[config.mk]
export PLATFORM = ihp-sg13g2
export DESIGN_NAME = rr_arbiter_flat
export DESIGN_NICKNAME = d
export VERILOG_FILES = /design/src/rtl/rr_arbiter_if.sv /design/src/rtl/rr_arbiter.sv /design/src/flat_wrapper.sv
export SDC_FILE = /design/constraint.sdc
export NUM_CORES = 1
export LEC_CHECK = 0
export CAP_MARGIN = 30
export CELL_PAD_IN_SITES_DETAIL_PLACEMENT = 1
export CELL_PAD_IN_SITES_GLOBAL_PLACEMENT = 2
export CORE_MARGIN = 20
export CORE_UTILIZATION = 40
export CTS_CLUSTER_DIAMETER = 120
export DETAILED_ROUTE_END_ITERATION = 7
export DONT_BUFFER_PORTS = 1
export PLACE_DENSITY = 0.89
export SLEW_MARGIN = 15
export SYNTH_ARGS = -nofsm -noshare
export SYNTH_HDL_FRONTEND = slang
export SYNTH_SLANG_ARGS = --single-unit
[constraint.sdc]
create_clock -name clk -period 1.6 [get_ports clk]
set_input_delay 0.48 -clock clk [delete_from_list [all_inputs] [get_ports clk]]
set_output_delay 0.48 -clock clk [all_outputs]
set_load 0.05 [all_outputs]
[src/rtl/rr_arbiter_if.sv]
// Request/grant bundle between the round-robin arbiter, its requesters and the channel Mux.
// The arbiter takes the master view; requesters and the Mux take the slave view.
interface rr_arbiter_if #(
    parameter int CHANNELS = 4
);
    localparam int ADDR_SIZE = $clog2(CHANNELS);

    logic [CHANNELS-1:0]  req;
    logic [CHANNELS-1:0]  grant;
    logic [ADDR_SIZE-1:0] sel;
    logic                 enable;

    modport master (
        input  req,
        output grant,
        output sel,
        output enable
    );

    modport slave (
        output req,
        input  grant,
        input  sel,
        input  enable
    );
endinterface

[src/rtl/rr_arbiter.sv]
// Round-robin arbiter feeding the channel Mux: registered one-hot grant, sel and enable,
// with a hold limit that forces hand-over when another channel is waiting.
module rr_arbiter #(
    parameter int CHANNELS = 4,
    parameter int MAX_HOLD = 8
) (
    input  logic          clk,
    input  logic          rst,
    rr_arbiter_if.master  bus
);
    localparam int ADDR_SIZE = $clog2(CHANNELS);
    localparam int HOLD_SAT  = (MAX_HOLD == 0) ? 1 : MAX_HOLD;
    localparam int HCNT_W    = $clog2(HOLD_SAT + 1);

    typedef enum logic [0:0] {
        IDLE  = 1'b0,
        GRANT = 1'b1
    } state_t;

    state_t                state_r,  state_s;
    logic [ADDR_SIZE-1:0]  ptr_r,    ptr_s;
    logic [HCNT_W-1:0]     hcnt_r,   hcnt_s;
    logic [CHANNELS-1:0]   grant_r,  grant_s;
    logic [ADDR_SIZE-1:0]  sel_r,    sel_s;
    logic                  enable_r, enable_s;

    logic [CHANNELS-1:0]   cur_oh_s;
    logic [CHANNELS-1:0]   others_s;
    logic                  rel_a_s;
    logic                  rel_b_s;
    logic [ADDR_SIZE-1:0]  ptr_inc_s;
    logic [ADDR_SIZE:0]    win_s;

    function automatic logic [CHANNELS-1:0] onehot(input logic [ADDR_SIZE-1:0] idx);
        logic [CHANNELS-1:0] v;
        v = '0;
        for (int i = 0; i < CHANNELS; i++) begin
            v[i] = (idx == ADDR_SIZE'(i));
        end
        return v;
    endfunction

    // Returns {found, index}: first set request scanning cyclically from p.
    function automatic logic [ADDR_SIZE:0] search(input logic [CHANNELS-1:0]  r,
                                                  input logic [ADDR_SIZE-1:0] p);
        logic [2*CHANNELS-1:0] dbl;
        logic [CHANNELS-1:0]   rot;
        logic                  found;
        logic [ADDR_SIZE-1:0]  win;
        int                    pos;
        dbl   = {r, r} >> p;
        rot   = dbl[CHANNELS-1:0];
        found = 1'b0;
        win   = '0;
        for (int i = 0; i < CHANNELS; i++) begin
            if (!found && rot[i]) begin
                found = 1'b1;
                pos   = int'(p) + i;
                if (pos >= CHANNELS) begin
                    pos = pos - CHANNELS;
                end else begin
                    pos = pos;
                end
                win = ADDR_SIZE'(pos);
            end else begin
                found = found;
            end
        end
        return {found, win};
    endfunction

    // Release decode for the channel currently holding the grant.
    always_comb begin
        cur_oh_s  = onehot(sel_r);
        others_s  = bus.req & ~cur_oh_s;
        rel_a_s   = ((bus.req & cur_oh_s) == '0);
        rel_b_s   = (MAX_HOLD != 0) && (hcnt_r == HCNT_W'(MAX_HOLD)) && (others_s != '0);
        if (sel_r == ADDR_SIZE'(CHANNELS - 1)) begin
            ptr_inc_s = '0;
        end else begin
            ptr_inc_s = sel_r + ADDR_SIZE'(1);
        end
    end

    // Next-state and next-output logic; all three outputs are updated together.
    always_comb begin
        state_s  = state_r;
        ptr_s    = ptr_r;
        hcnt_s   = hcnt_r;
        grant_s  = grant_r;
        sel_s    = sel_r;
        enable_s = enable_r;
        win_s    = '0;
        case (state_r)
            IDLE: begin
                win_s = search(bus.req, ptr_r);
                if (win_s[ADDR_SIZE]) begin
                    state_s  = GRANT;
                    grant_s  = onehot(win_s[ADDR_SIZE-1:0]);
                    sel_s    = win_s[ADDR_SIZE-1:0];
                    enable_s = 1'b1;
                    hcnt_s   = HCNT_W'(1);
                end else begin
                    grant_s  = '0;
                    sel_s    = '0;
                    enable_s = 1'b0;
                    hcnt_s   = '0;
                end
            end
            GRANT: begin
                if (rel_a_s || rel_b_s) begin
                    // The releasing channel is masked so a forced hand-over cannot re-pick it.
                    ptr_s = ptr_inc_s;
                    win_s = search(others_s, ptr_inc_s);
                    if (win_s[ADDR_SIZE]) begin
                        grant_s  = onehot(win_s[ADDR_SIZE-1:0]);
                        sel_s    = win_s[ADDR_SIZE-1:0];
                        enable_s = 1'b1;
                        hcnt_s   = HCNT_W'(1);
                    end else begin
                        state_s  = IDLE;
                        grant_s  = '0;
                        sel_s    = '0;
                        enable_s = 1'b0;
                        hcnt_s   = '0;
                    end
                end else if (hcnt_r < HCNT_W'(HOLD_SAT)) begin
                    hcnt_s = hcnt_r + HCNT_W'(1);
                end else begin
                    hcnt_s = hcnt_r;
                end
            end
            default: begin
                state_s  = IDLE;
                ptr_s    = '0;
                hcnt_s   = '0;
                grant_s  = '0;
                sel_s    = '0;
                enable_s = 1'b0;
            end
        endcase
    end

    // State and output registers with synchronous reset.
    always_ff @(posedge clk) begin
        if (rst) begin
            state_r  <= IDLE;
            ptr_r    <= '0;
            hcnt_r   <= '0;
            grant_r  <= '0;
            sel_r    <= '0;
            enable_r <= 1'b0;
        end else begin
            state_r  <= state_s;
            ptr_r    <= ptr_s;
            hcnt_r   <= hcnt_s;
            grant_r  <= grant_s;
            sel_r    <= sel_s;
            enable_r <= enable_s;
        end
    end

    assign bus.grant  = grant_r;
    assign bus.sel    = sel_r;
    assign bus.enable = enable_r;
endmodule

[src/flat_wrapper.sv]
// flat-port wrapper written by rule: the top's interface ports become plain ports
module rr_arbiter_flat 
#(
    parameter int CHANNELS = 4,
    parameter int MAX_HOLD = 8
)
  (clk, rst, bus_req, bus_grant, bus_sel, bus_enable);
  rr_arbiter_if #(.CHANNELS(CHANNELS)) bus_i ();
  input  logic clk;
  input  logic rst;
  input wire logic [$bits(bus_i.req)-1:0] bus_req;
  output wire logic [$bits(bus_i.grant)-1:0] bus_grant;
  output wire logic [$bits(bus_i.sel)-1:0] bus_sel;
  output wire logic [$bits(bus_i.enable)-1:0] bus_enable;
  assign bus_i.req = bus_req;
  assign bus_grant = bus_i.grant;
  assign bus_sel = bus_i.sel;
  assign bus_enable = bus_i.enable;
  rr_arbiter #(.CHANNELS(CHANNELS), .MAX_HOLD(MAX_HOLD)) u_core (.clk(clk), .rst(rst), .bus(bus_i));
endmodule
Word-level counts from Yosys, hierarchy flattened
Index checks and enable logic that the tools add are counted.
{"block": "classes", "addsub": 16, "order_cmp": 9, "n_eq_ne": 12, "shifts": 2, "muxes": 59, "bitwise_logic": 4, "reduce_logical": 20}
{"cell": "$mux W2", "n": 23}
{"cell": "$mux W1", "n": 26}
{"cell": "$mux W4", "n": 5}
{"cell": "$ge A3 B3 Y1 const B", "n": 6}
{"cell": "$pmux W4 S2", "n": 2}
{"cell": "$shr A8 B2 Y4", "n": 2}
{"cell": "$sub A2 B1 Y2 const B", "n": 8}
{"cell": "$add A2 B2 Y3 const B", "n": 4}
{"cell": "$eq A2 B2 Y1 const B", "n": 6}
{"cell": "$and A4 B4 Y4", "n": 2}
{"cell": "$logic_and A1 B1 Y1", "n": 7}
{"cell": "$add A2 B1 Y3 const B", "n": 2}
{"cell": "$eq A2 B1 Y1 const B", "n": 3}
{"cell": "$ge A2 B3 Y1 const B", "n": 2}
{"cell": "$logic_not A1 Y1", "n": 6}
{"cell": "$logic_not A2 Y1", "n": 3}
{"cell": "$add A4 B1 Y4 const B", "n": 1}
{"cell": "$eq A4 B4 Y1 const B", "n": 1}
{"cell": "$logic_not A4 Y1", "n": 1}
{"cell": "$lt A4 B4 Y1 const B", "n": 1}
{"cell": "$not A4 Y4", "n": 1}
{"cell": "$pmux W1 S2", "n": 2}
{"cell": "$pmux W2 S2", "n": 1}
{"cell": "$reduce_bool A4 Y1", "n": 1}
{"cell": "6 further kinds", "n": 6}
{"block": "totals", "ff_bits": 14, "input_bits": 6, "out_inout_bits": 7, "elab_cells": 128}

Longest topological paths before layout
Gate-level depths: netlist of the first run.
{"block": "depth", "word_depth": 27, "mapped_depth": 9, "depth_no_buf": 6}

Least setup slack after synthesis of the first run
OpenSTA, ideal clock, no wires.
{"block": "synth_path", "kind": "input to register", "from": "input bus_req[2]", "to": "register u_core.ptr_r[0]", "setup_time_ns": 0.122, "arrival_ns": 1.282, "required_time_ns": 1.478, "slack_ns": 0.196, "stages": 8, "n_path_buf": 2, "path_cell_list": "buf_8 -> mux2_1 -> and2_1 -> or2_1 -> buf_2 -> a21oi_1 -> mux2_2 -> nor2_1"}
{"block": "synth_between", "elab_chain_cells": 5, "word_cells_on_any_way": 7, "cone_classes": "bitwise (2); reduce/logical (5)"}
{"element": "start: declaration", "line": "flat_wrapper.sv:11", "text": "input wire logic [$bits(bus_i.req)-1:0] bus_req;"}
{"element": "$and A4 B4 Y4", "line": "rr_arbiter.sv:75", "text": "others_s = bus.req & ~cur_oh_s;"}
{"element": "$reduce_bool A4 Y1", "line": "rr_arbiter.sv:77", "text": "rel_b_s = (MAX_HOLD != 0) && (hcnt_r == HCNT_W'(MAX_HOLD)) && (others_s != '0);"}
{"element": "$logic_and A1 B1 Y1", "line": "rr_arbiter.sv:77"}
{"element": "$logic_or A1 B1 Y1 *", "line": "rr_arbiter.sv:111", "text": "if (rel_a_s || rel_b_s) begin"}
{"element": "$reduce_and A2 Y1 (no line) *"}
{"element": "end signal: assignment", "line": "rr_arbiter.sv:155", "text": "ptr_r <= ptr_s;"}
{"element": "end: declaration", "line": "rr_arbiter.sv:21", "text": "logic [ADDR_SIZE-1:0] ptr_r, ptr_s;"}
Every way passes the cells marked *; elsewhere a longest branch is shown, timed or not.
A chain may end at the register's enable or synchronous reset.

Worst setup path after layout of the first run
{"block": "layout_path", "from": "register u_core.sel_r[0], in the netlist u_core.bus.sel[0]", "to": "register u_core.grant_r[3], in the netlist u_core.bus.grant[3]"}
{"block": "layout_between", "elab_chain_cells": 26, "word_cells_on_any_way": 58, "cone_classes": "add/sub (8); order compare (4); eq/ne (5); shift (1); mux (26); bitwise (3); reduce/logical (11)"}
{"element": "start: declaration", "line": "rr_arbiter.sv:24", "text": "logic [ADDR_SIZE-1:0] sel_r, sel_s;"}
{"element": "start signal: assignment", "line": "rr_arbiter.sv:158", "text": "sel_r <= sel_s;"}
{"element": "parallel branches: the longest is 26 deep, another holds $add A2 B1 Y2"}
{"element": "end signal: assignment", "line": "rr_arbiter.sv:157", "text": "grant_r <= grant_s;"}
{"element": "end: declaration", "line": "rr_arbiter.sv:23", "text": "logic [CHANNELS-1:0] grant_r, grant_s;"}
Parallel ways; which one is timed is not known. The select of a mux whose other input is x is not followed.

==> flow_metrics.tcl, run 1 <==
set metrics [dict create \
    p_total_mw 0.828 \
    grt_use_total 0.0432 \
    cts_setup_buffers 0 \
    period_minus_slack_ns 1.42 \
    wl_per_cell_um 23.6 \
    wl_metal4_um 56 \
    synth_cells 131 \
    yosys-top-cells-area "dfrbpq_1 36%, a21oi_1 8.2%, buf_8 5.0%" \
    synth_cell_types 33 \
    ios 13 \
    critPathSlowestCell "dfrbpq_1" \
    finalSetupViolations 0 \
    clockBufferDepth 2 \
    num_vias 914 \
    placed_cell_area_mm2 0.00188 \
    max_freq_ghz 0.702 \
    clk_pin_slew_ns 0.10 \
    multi_input_area_um2 960 \
    drv_cap 0 \
    slew_headroom 0.884 \
    area_delta_synth_final_pct 0.671 \
    rsz0062_at_grt "false" \
    drv_fanout 0 \
    die_h_um 109 \
    fillers 338 \
    p_leak_nw 144 \
    routed_wl_mm 3.45 \
    setup-tns-final_ns 0 \
    drive_gt1_frac 0.0685 \
    grt_pass1_wl_mm 5.87 \
    worstHoldStart "rst" \
    fp.coreArea_mm2 0.00438 \
    arrival_ns 1.48 \
    ctsHoldBuffers 0 \
    hold_depth 1 \
    regArea_um2 686 \
    drt-metal2-wl_mm 1.87 \
    seq_area_frac_synth 0.362 \
    num_rows 17 \
    root_buffer "buf_2" \
    drc_errors 0 \
    regToRegStartpoint "u_core.bus.sel[0]" \
    antenna_left 0 \
    start_kind "flip-flop" \
    period_share 0.891 \
    cts_buffers 3 \
    dr.pass1.iters 4 \
    ir_drop_mv 2.23 \
    grt_max_degree 14 \
    tightest_slew_ns 0.292 \
    antenna_found_initial 0 \
    cts_max_level 1 \
    finish.net_count 154 \
    wl_metal3_mm 1.51 \
    yosysWarnings 1 \
    ys_ff_latch 14 \
    finalHoldViolations 0 \
    worstSetupPathType "reg -> reg" \
    diodes 0 \
    dp_hpwl_mm 2.75 \
    synth_common_cells "17 x a21oi_1, 14 x dfrbpq_1, 10 x inv_1" \
    power_density_mw_per_mm2 435 \
    holdPathEnd "u_core.hcnt_r[0]" \
    gr-total-overflow 0 \
    synth_area_mm2 0.00189 \
    grt_pass1_vias 978 \
    dieArea_mm2 0.0118 \
    crit_chain "buf_1 > nand2b_1 > nand4_1 > nand3_1 > nand3_1 > buf_4 > nand3_1 > nor2b_1" \
    cts_tree "done" \
    cp_max_fo 8 \
    fin_skew_ns 0.0227 \
    hp-class "in -> reg" \
    start_util 0.432 \
    rrSetupSlack_ns 0.18 \
    cts-resized-gates 0 \
    clock_latency_ns 0.20 \
    cp.required_ns 1.66 \
    status "completed" \
    synth_area_leader_cell "dfrbpq_1" \
    cp-end-kind "flip-flop" \
    path_common_cell "nand3_1" \
    drt_iter0_drc 33 \
    fin_area_mm2 0.00191 \
    routabilityCongestion 0.478 \
    cts.sinks 14 \
    synth_flop_cell "dfrbpq_1" \
    via_per_inst 6.26 \
    reg2reg_depth 8 \
    taps 0 \
    portBuffers 0 \
    synth_top_area_share 0.362 \
    timing.rr.end "u_core.bus.grant[3]" \
    synth.most_common_cell "a21oi_1" \
    max_stage_delay_ns 0.29 \
    avgSynthCellArea_um2 14.4 \
    slew_violations 0 \
    dieWidth_um 109 \
]
where the power goes:
group          internal (mW)  total [mW]  switching, mW
clock                 0.0383       0.121         0.0826
combinational         0.0711       0.161         0.0904
sequential             0.504       0.546         0.0421
layer usage:
metal | GRT usage | part of all wire | up-vias
Metal1 | - | - | 479
Metal2 | 0.115 | 0.54 | 425
Metal3 | 0.0642 | 0.44 | 8
Metal4 | 0 | 0.016 | 2
Metal5 | 0 | 0.0017 | -
layout make-up:
cell class	count	area share
clock buffer	3	0.0143
inverter	10	0.0286
sequential	14	0.360
tie	14	0.0533
multi-input combinational	96	0.504
timing repair buffer	9	0.0400
worst max-delay path by stage:
stage	start	endpoint	cells past startpoint
after floorplan	bus_req[2]	u_core.ptr_r[0]	8
after global placement	bus_req[0]	u_core.ptr_r[0]	7
after detailed placement	bus_req[2]	u_core.bus.grant[3]	7
after CTS	u_core.bus.sel[0]	u_core.bus.grant[3]	8
after global routing	u_core.bus.sel[0]	u_core.bus.grant[3]	8
final	u_core.bus.sel[0]	u_core.bus.grant[3]	8
metrics by stage:
stage | instances | setup slack, ns | utilization | hold slack (ns)
2_1_floorplan | 144 | 0.196 | - | 0.331
3_3_place_gp | 143 | 0.196 | 0.429 | 0.349
5_1_grt | 146 | 0.0500 | 0.435 | 0.305
6_report | 146 | 0.175 | 0.435 | 0.318
3_5_place_dp | 143 | 0.169 | 0.429 | 0.360
4_1_cts | 146 | 0.176 | 0.435 | 0.317
flip-flops by register name, indices dropped and copies added, names as in the netlist:
| name | count |
|---|---|
| u_core.bus.grant | 4 |
| u_core.bus.enable | 1 |
| u_core.bus.sel | 2 |
| u_core.ptr_r | 2 |
| u_core.state_r | 1 |
| u_core.hcnt_r | 4 |
layout by cell type, fill, tap and decap left out, types with 3 or more instances in the layout:
master    count
a21oi_1      17
dfrbpq_1     14
tiehi        14
inv_1        10
nor2b_1       9
nand3_1       9
o21ai_1       8
nor2_1        8
nor3_1        7
nand2b_1      6
buf_1         6
a22oi_1       5
buf_2         5
nand2_1       3
cells by family after synthesis:
family          count (synthesis)  share of synthesized area
other cells                     1                    0.00384
flops                          14                      0.362
buf+inv                        20                      0.127
compound gates                 34                      0.177
mux                             3                     0.0297
xor+xnor                        3                     0.0230
simple gates                   56                      0.277
worst max-delay path: cells and delay by family (launching register included):
kind / cells / cell delay, ns
buf+inv: 2 / 0.30
flops: 1 / 0.29
simple gates: 6 / 0.70
Power figures use the tool's default switching activity.
==> run 2: changes to the inputs <==
--- a/config.mk
+++ b/config.mk
@@ -9,11 +9,13 @@
 export CELL_PAD_IN_SITES_DETAIL_PLACEMENT = 1
 export CELL_PAD_IN_SITES_GLOBAL_PLACEMENT = 2
 export CORE_MARGIN = 20
-export CORE_UTILIZATION = 40
+export CORE_UTILIZATION = 36
+export CTS_BUF_LIST = sg13g2_buf_16
 export CTS_CLUSTER_DIAMETER = 120
 export DETAILED_ROUTE_END_ITERATION = 7
 export DONT_BUFFER_PORTS = 1
-export PLACE_DENSITY = 0.89
+export HOLD_SLACK_MARGIN = 0.05
+export PLACE_DENSITY = 0.85
 export SLEW_MARGIN = 15
 export SYNTH_ARGS = -nofsm -noshare
 export SYNTH_HDL_FRONTEND = slang
==> constraint.sdc (replaced) <==
create_clock -name clk -period 1.25 [get_ports clk]
set_input_delay 0.375 -clock clk [delete_from_list [all_inputs] [get_ports clk]]
set_output_delay 0.375 -clock clk [all_outputs]
set_load 0.05 [all_outputs]
==> run 2 against run 1 <==
Critical path depth stayed put. Die area rose by 7.0%. Cell area grew 11%. Global-route usage about the same. Power increased by 72%. Non-clock buffer count up 7. Count of clock-buffer cells in the layout unchanged. Combinational power up 44%. Clock skew decreased by 0.022 ns. Worst hold slack got worse by 0.012 ns. Register-to-register slack worse by 0.15 ns. Via count up 4.0%.
==> flow_metrics.tcl, run 2 (synthesized netlist as in run 1, its figures left out) <==
set metrics [dict create \
    start_kind "flip-flop" \
    die_h_um 113 \
    antenna_found_initial 0 \
    drc_errors 0 \
    finalHoldViolations 0 \
    drive_gt1_frac 0.110 \
    slew_headroom 0.897 \
    regArea_um2 689 \
    grt_use_total 0.0436 \
    dr.pass1.iters 4 \
    grt_pass1_vias 957 \
    final_common_cell "a21oi_1" \
    power_density_mw_per_mm2 676 \
    clock_latency_ns 0.12 \
    cts_buffers 3 \
    final_cell_mix "16 x a21oi_1, 14 x tiehi, 12 x buf_1, 12 x dfrbpq_1, 11 x inv_1" \
    rsz0062_at_grt "true" \
    cp_max_fo 7 \
    routabilityCongestion 0.470 \
    dieArea_mm2 0.0127 \
    grt_pass1_wl_mm 6.16 \
    area_delta_synth_final_pct 11.3 \
    cts_max_level 1 \
    cts_tree "done" \
    via_per_inst 6.18 \
    dieWidth_um 113 \
    worstSetupPathType "reg -> reg" \
    max_freq_ghz 0.816 \
    portBuffers 0 \
    cp.required_ns 1.26 \
    wl_per_cell_um 24.6 \
    ctsHoldBuffers 0 \
    drv_cap 0 \
    rrSetupSlack_ns 0.03 \
    num_rows 18 \
    hp-class "in -> reg" \
    p_total_mw 1.42 \
    dp_hpwl_mm 2.97 \
    wl_metal3_mm 1.61 \
    multi_input_area_um2 976 \
    fp.coreArea_mm2 0.00490 \
    grt_max_degree 14 \
    wl_metal4_um 186 \
    final_cells 154 \
    drt-metal2-wl_mm 2.00 \
    period_minus_slack_ns 1.22 \
    cts.sinks 14 \
    drv_fanout 0 \
    clk_pin_slew_ns 0.02 \
    diodes 0 \
    start_util 0.386 \
    drt_iter0_drc 37 \
    period_share 0.980 \
    dp_cells 145 \
    cp-end-kind "flip-flop" \
    status "completed" \
    arrival_ns 1.23 \
    tightest_slew_ns 0.259 \
    gr-total-overflow 0 \
    fillers 364 \
    finalSetupViolations 0 \
    num_vias 951 \
    antenna_left 0 \
    finish.net_count 161 \
    clockBufferDepth 2 \
    ios 13 \
    p_leak_nw 168 \
    routed_wl_mm 3.79 \
    fin_skew_ns 0.000529 \
    slew_violations 0 \
    ir_drop_mv 6.29 \
    top_layer "Metal4" \
    taps 0 \
    root_buffer "buf_16" \
]
run 2: cell types whose count changed in the layout (fill, tap and decap cells not counted), sizes merged:
cell,delta
buf,+7
inv,+1
run 2: worst paths after layout:
path,from,end,cells after the start
setup / recovery,u_core.bus.sel[0],u_core.bus.grant[3],8
hold / removal,rst,u_core.ptr_r[1],1
setup reg to reg,u_core.bus.sel[0],u_core.bus.grant[3],8
hold reg to reg,u_core.hcnt_r[2],u_core.hcnt_r[2],2
run 2: repair_timing:
item                                    in CTS  in global routing
endpoints found under the setup margin       1                 13
setup buffers                                0                  6
pin swaps                                    1                  3
gates resized for setup                      0                  7
run 2: through the flow:
stage	cell area [um2]	hold WS, ns	TNS (ns)	utilization	setup slack (ns)
final	2110	0.306	0	0.430	0.0250
after global routing	2110	0.304	-0.534	0.430	-0.0833
after CTS	2040	0.304	0	0.416	0.00503
after detailed placement	1890	0.348	-0.0706	0.387	-0.0345
after global placement	1890	0.348	-0.000275	0.387	-0.000275
after floorplan	2060	0.331	-0.00253	-	-0.00253
run 2: final cells by class:
class / instances / area share
multi-input cells: 96 / 0.463
flip-flops and latches: 14 / 0.327
repair buffers: 16 / 0.0680
clock buffers: 3 / 0.0646
tie cells: 14 / 0.0482
inverters: 10 / 0.0258
clock inverters: 1 / 0.00258
run 2: per-layer routing:
layer	vias up	track usage
Metal4	0	0.00309
Metal5	-	0
Metal1	496	-
Metal2	430	0.112
Metal3	25	0.0655
run 2: worst max-delay path: stages, from the launching register on:
cell and delay [ns]:
dfrbpq_2 0.23, buf_1 0.10, mux2_1 0.15, and2_1 0.08, or2_1 0.14, nand3_1 0.07, buf_2 0.13, nand3_1 0.10
nor2b_2 0.11
run 2: where the power goes:
group          switching, mW  internal [mW]  total [mW]
combinational          0.125          0.107       0.232
sequential            0.0569          0.658       0.714
clock                  0.125          0.352       0.477
total                  0.307           1.12        1.42
==> run 3: changes to the inputs <==
--- a/config.mk
+++ b/config.mk
@@ -16,6 +16,7 @@
 export DONT_BUFFER_PORTS = 1
 export HOLD_SLACK_MARGIN = 0.05
 export PLACE_DENSITY = 0.85
+export REMOVE_ABC_BUFFERS = 1
 export SLEW_MARGIN = 15
 export SYNTH_ARGS = -nofsm -noshare
 export SYNTH_HDL_FRONTEND = slang
==> run 3 against run 2 <==
The run now ends with setup timing unresolved. Sequential share of layout area is 2.4 points lower. Maximum frequency decreased by 3.0%. Non-clock buffer count grew 12. Global-route usage up 0.40 points. Die area did not move. Register-to-register slack got worse by 0.04 ns. Via count grew 7.6%. Routed wire length grew 12%. Critical path depth rose by 1. Final cell count up 7.1%. Count of clock-buffer cells in the layout unchanged. Clock skew about the same.
==> flow_metrics.tcl, run 3 (synthesized netlist as in run 1, its figures left out) <==
set metrics [dict create \
    status "finished, violations left" \
    violations "setup timing" \
    final_cell_mix "22 x buf_1, 15 x a21oi_1, 14 x tiehi, 13 x dfrbpq_1, 10 x inv_1" \
    final_common_cell "buf_1" \
    drv_fanout 0 \
    worstSetupPathType "reg -> reg" \
    slew_violations 0 \
    regArea_um2 688 \
    critPathSlowestCell "dfrbpq_2" \
    routabilityCongestion 0.494 \
    antenna_left 0 \
    fillers 346 \
    finish.net_count 173 \
    gr-total-overflow 0 \
    drive_gt1_frac 0.139 \
    diodes 0 \
    p_total_mw 1.46 \
    whs_ns 0.306 \
    drv_cap 0 \
    critPathBufInv 3 \
    pre_cts_ws_ns -0.0849 \
    worst_slack_ns -0.0134 \
    tightest_slew_ns 0.252 \
    max_stage_delay_ns 0.21 \
    period_share 1.01 \
    hp-class "in -> reg" \
    dp_hpwl_mm 3.21 \
    ctsHoldBuffers 0 \
    wl_per_cell_um 25.8 \
    slew_headroom 0.900 \
    fin_skew_ns 0.000398 \
    finalHoldViolations 0 \
    rsz0062_at_grt "true" \
    area_delta_synth_final_pct 19.7 \
    cp.required_ns 1.25 \
    p_leak_nw 161 \
    grt_pass1_vias 1015 \
    setup-tns-final_ns -0.0212 \
    portBuffers 0 \
    ios 13 \
    clk_pin_slew_ns 0.02 \
    multi_input_area_mm2 0.00101 \
    antenna_found_initial 0 \
    drt_iter0_drc 84 \
    cts_buffers 3 \
    period_minus_slack_ns 1.26 \
    clock_latency_ns 0.12 \
    max_freq_ghz 0.792 \
    num_vias 1023 \
    dieWidth_um 113 \
    drc_errors 0 \
    num_rows 18 \
    path_common_cell "nand3_1" \
    taps 0 \
    ir_drop_mv 4.81 \
    clockBufferDepth 2 \
    die_h_um 113 \
    finalSetupViolations 2 \
    crit_chain "buf_8 > a21oi_2 > nand4_1 > nand3_1 > nand3_1 > buf_4 > buf_2 > or3_1 > a21oi_1" \
    grt_use_total 0.0475 \
    path_delay_family "simple AND/OR/NAND/NOR gates" \
    root_buffer "buf_16" \
    via_per_inst 6.20 \
    grt_pass1_wl_mm 6.49 \
    cts_max_level 1 \
    arrival_ns 1.26 \
    power_density_mw_per_mm2 647 \
    start_kind "flip-flop" \
    start_util 0.386 \
    routed_wl_mm 4.26 \
    cp-end-kind "flip-flop" \
    dr.pass1.iters 4 \
    fin_util 0.462 \
    dieArea_mm2 0.0127 \
    grt_max_degree 14 \
    cp_max_fo 7 \
    cts.sinks 14 \
    fp.coreArea_mm2 0.00490 \
    cts_tree "done" \
]
[run 3: cell count changes in the layout (fill, tap and decap cells not counted), moves of 3 or more]
cell and delta:
buf_1 +10, nor3_2 +3, buf_8 +3, nor3_1 -3
[run 3: report_power, final]
| part | total, mW | internal (mW) | switching [mW] |
|---|---|---|---|
| Sequential | 0.712 | 0.657 | 0.0558 |
| Combinational | 0.279 | 0.133 | 0.145 |
| Clock | 0.473 | 0.349 | 0.124 |
| Total | 1.46 | 1.14 | 0.325 |
[run 3: timing repair]
action | 4_1_cts | 5_1_grt
setup endpoints to repair | 8 | 13
pin swaps | 5 | 6
setup buffers | 3 | 8
resized for setup | 2 | 16
[run 3: metal layers]
metal   wire [um]  GRT usage  vias to the layer above
Metal2       2300      0.131                      477
Metal1          -          -                      516
Metal3       1760     0.0678                       30
Metal5          0          0                        -
Metal4        194          0                        0
[run 3: final cells by class]
class / instances / share of cell area
Clock buffer: 3 / 0.0601
Inverter: 10 / 0.0240
Multi-Input combinational cell: 96 / 0.445
Sequential cell: 14 / 0.304
Tie cell: 14 / 0.0449
Timing Repair Buffer: 28 / 0.123
[run 3: per-stage QoR]
stage,area (um2),instances
2_1_floorplan,1800,134
3_3_place_gp,1940,152
3_5_place_dp,1940,152
4_1_cts,2110,158
5_1_grt,2260,165
6_report,2260,165
[run 3: final timing paths]
path / from / endpoint / slack, ns / depth (start not counted)
worst max-delay path: u_core.bus.sel[0] / u_core.hcnt_r[0] / -0.01 / 9
worst min-delay path: rst / u_core.ptr_r[0] / 0.31 / 1
worst max register to register: u_core.bus.sel[0] / u_core.hcnt_r[0] / -0.01 / 9
worst min register to register: u_core.state_r / u_core.bus.sel[0] / 0.36 / 1
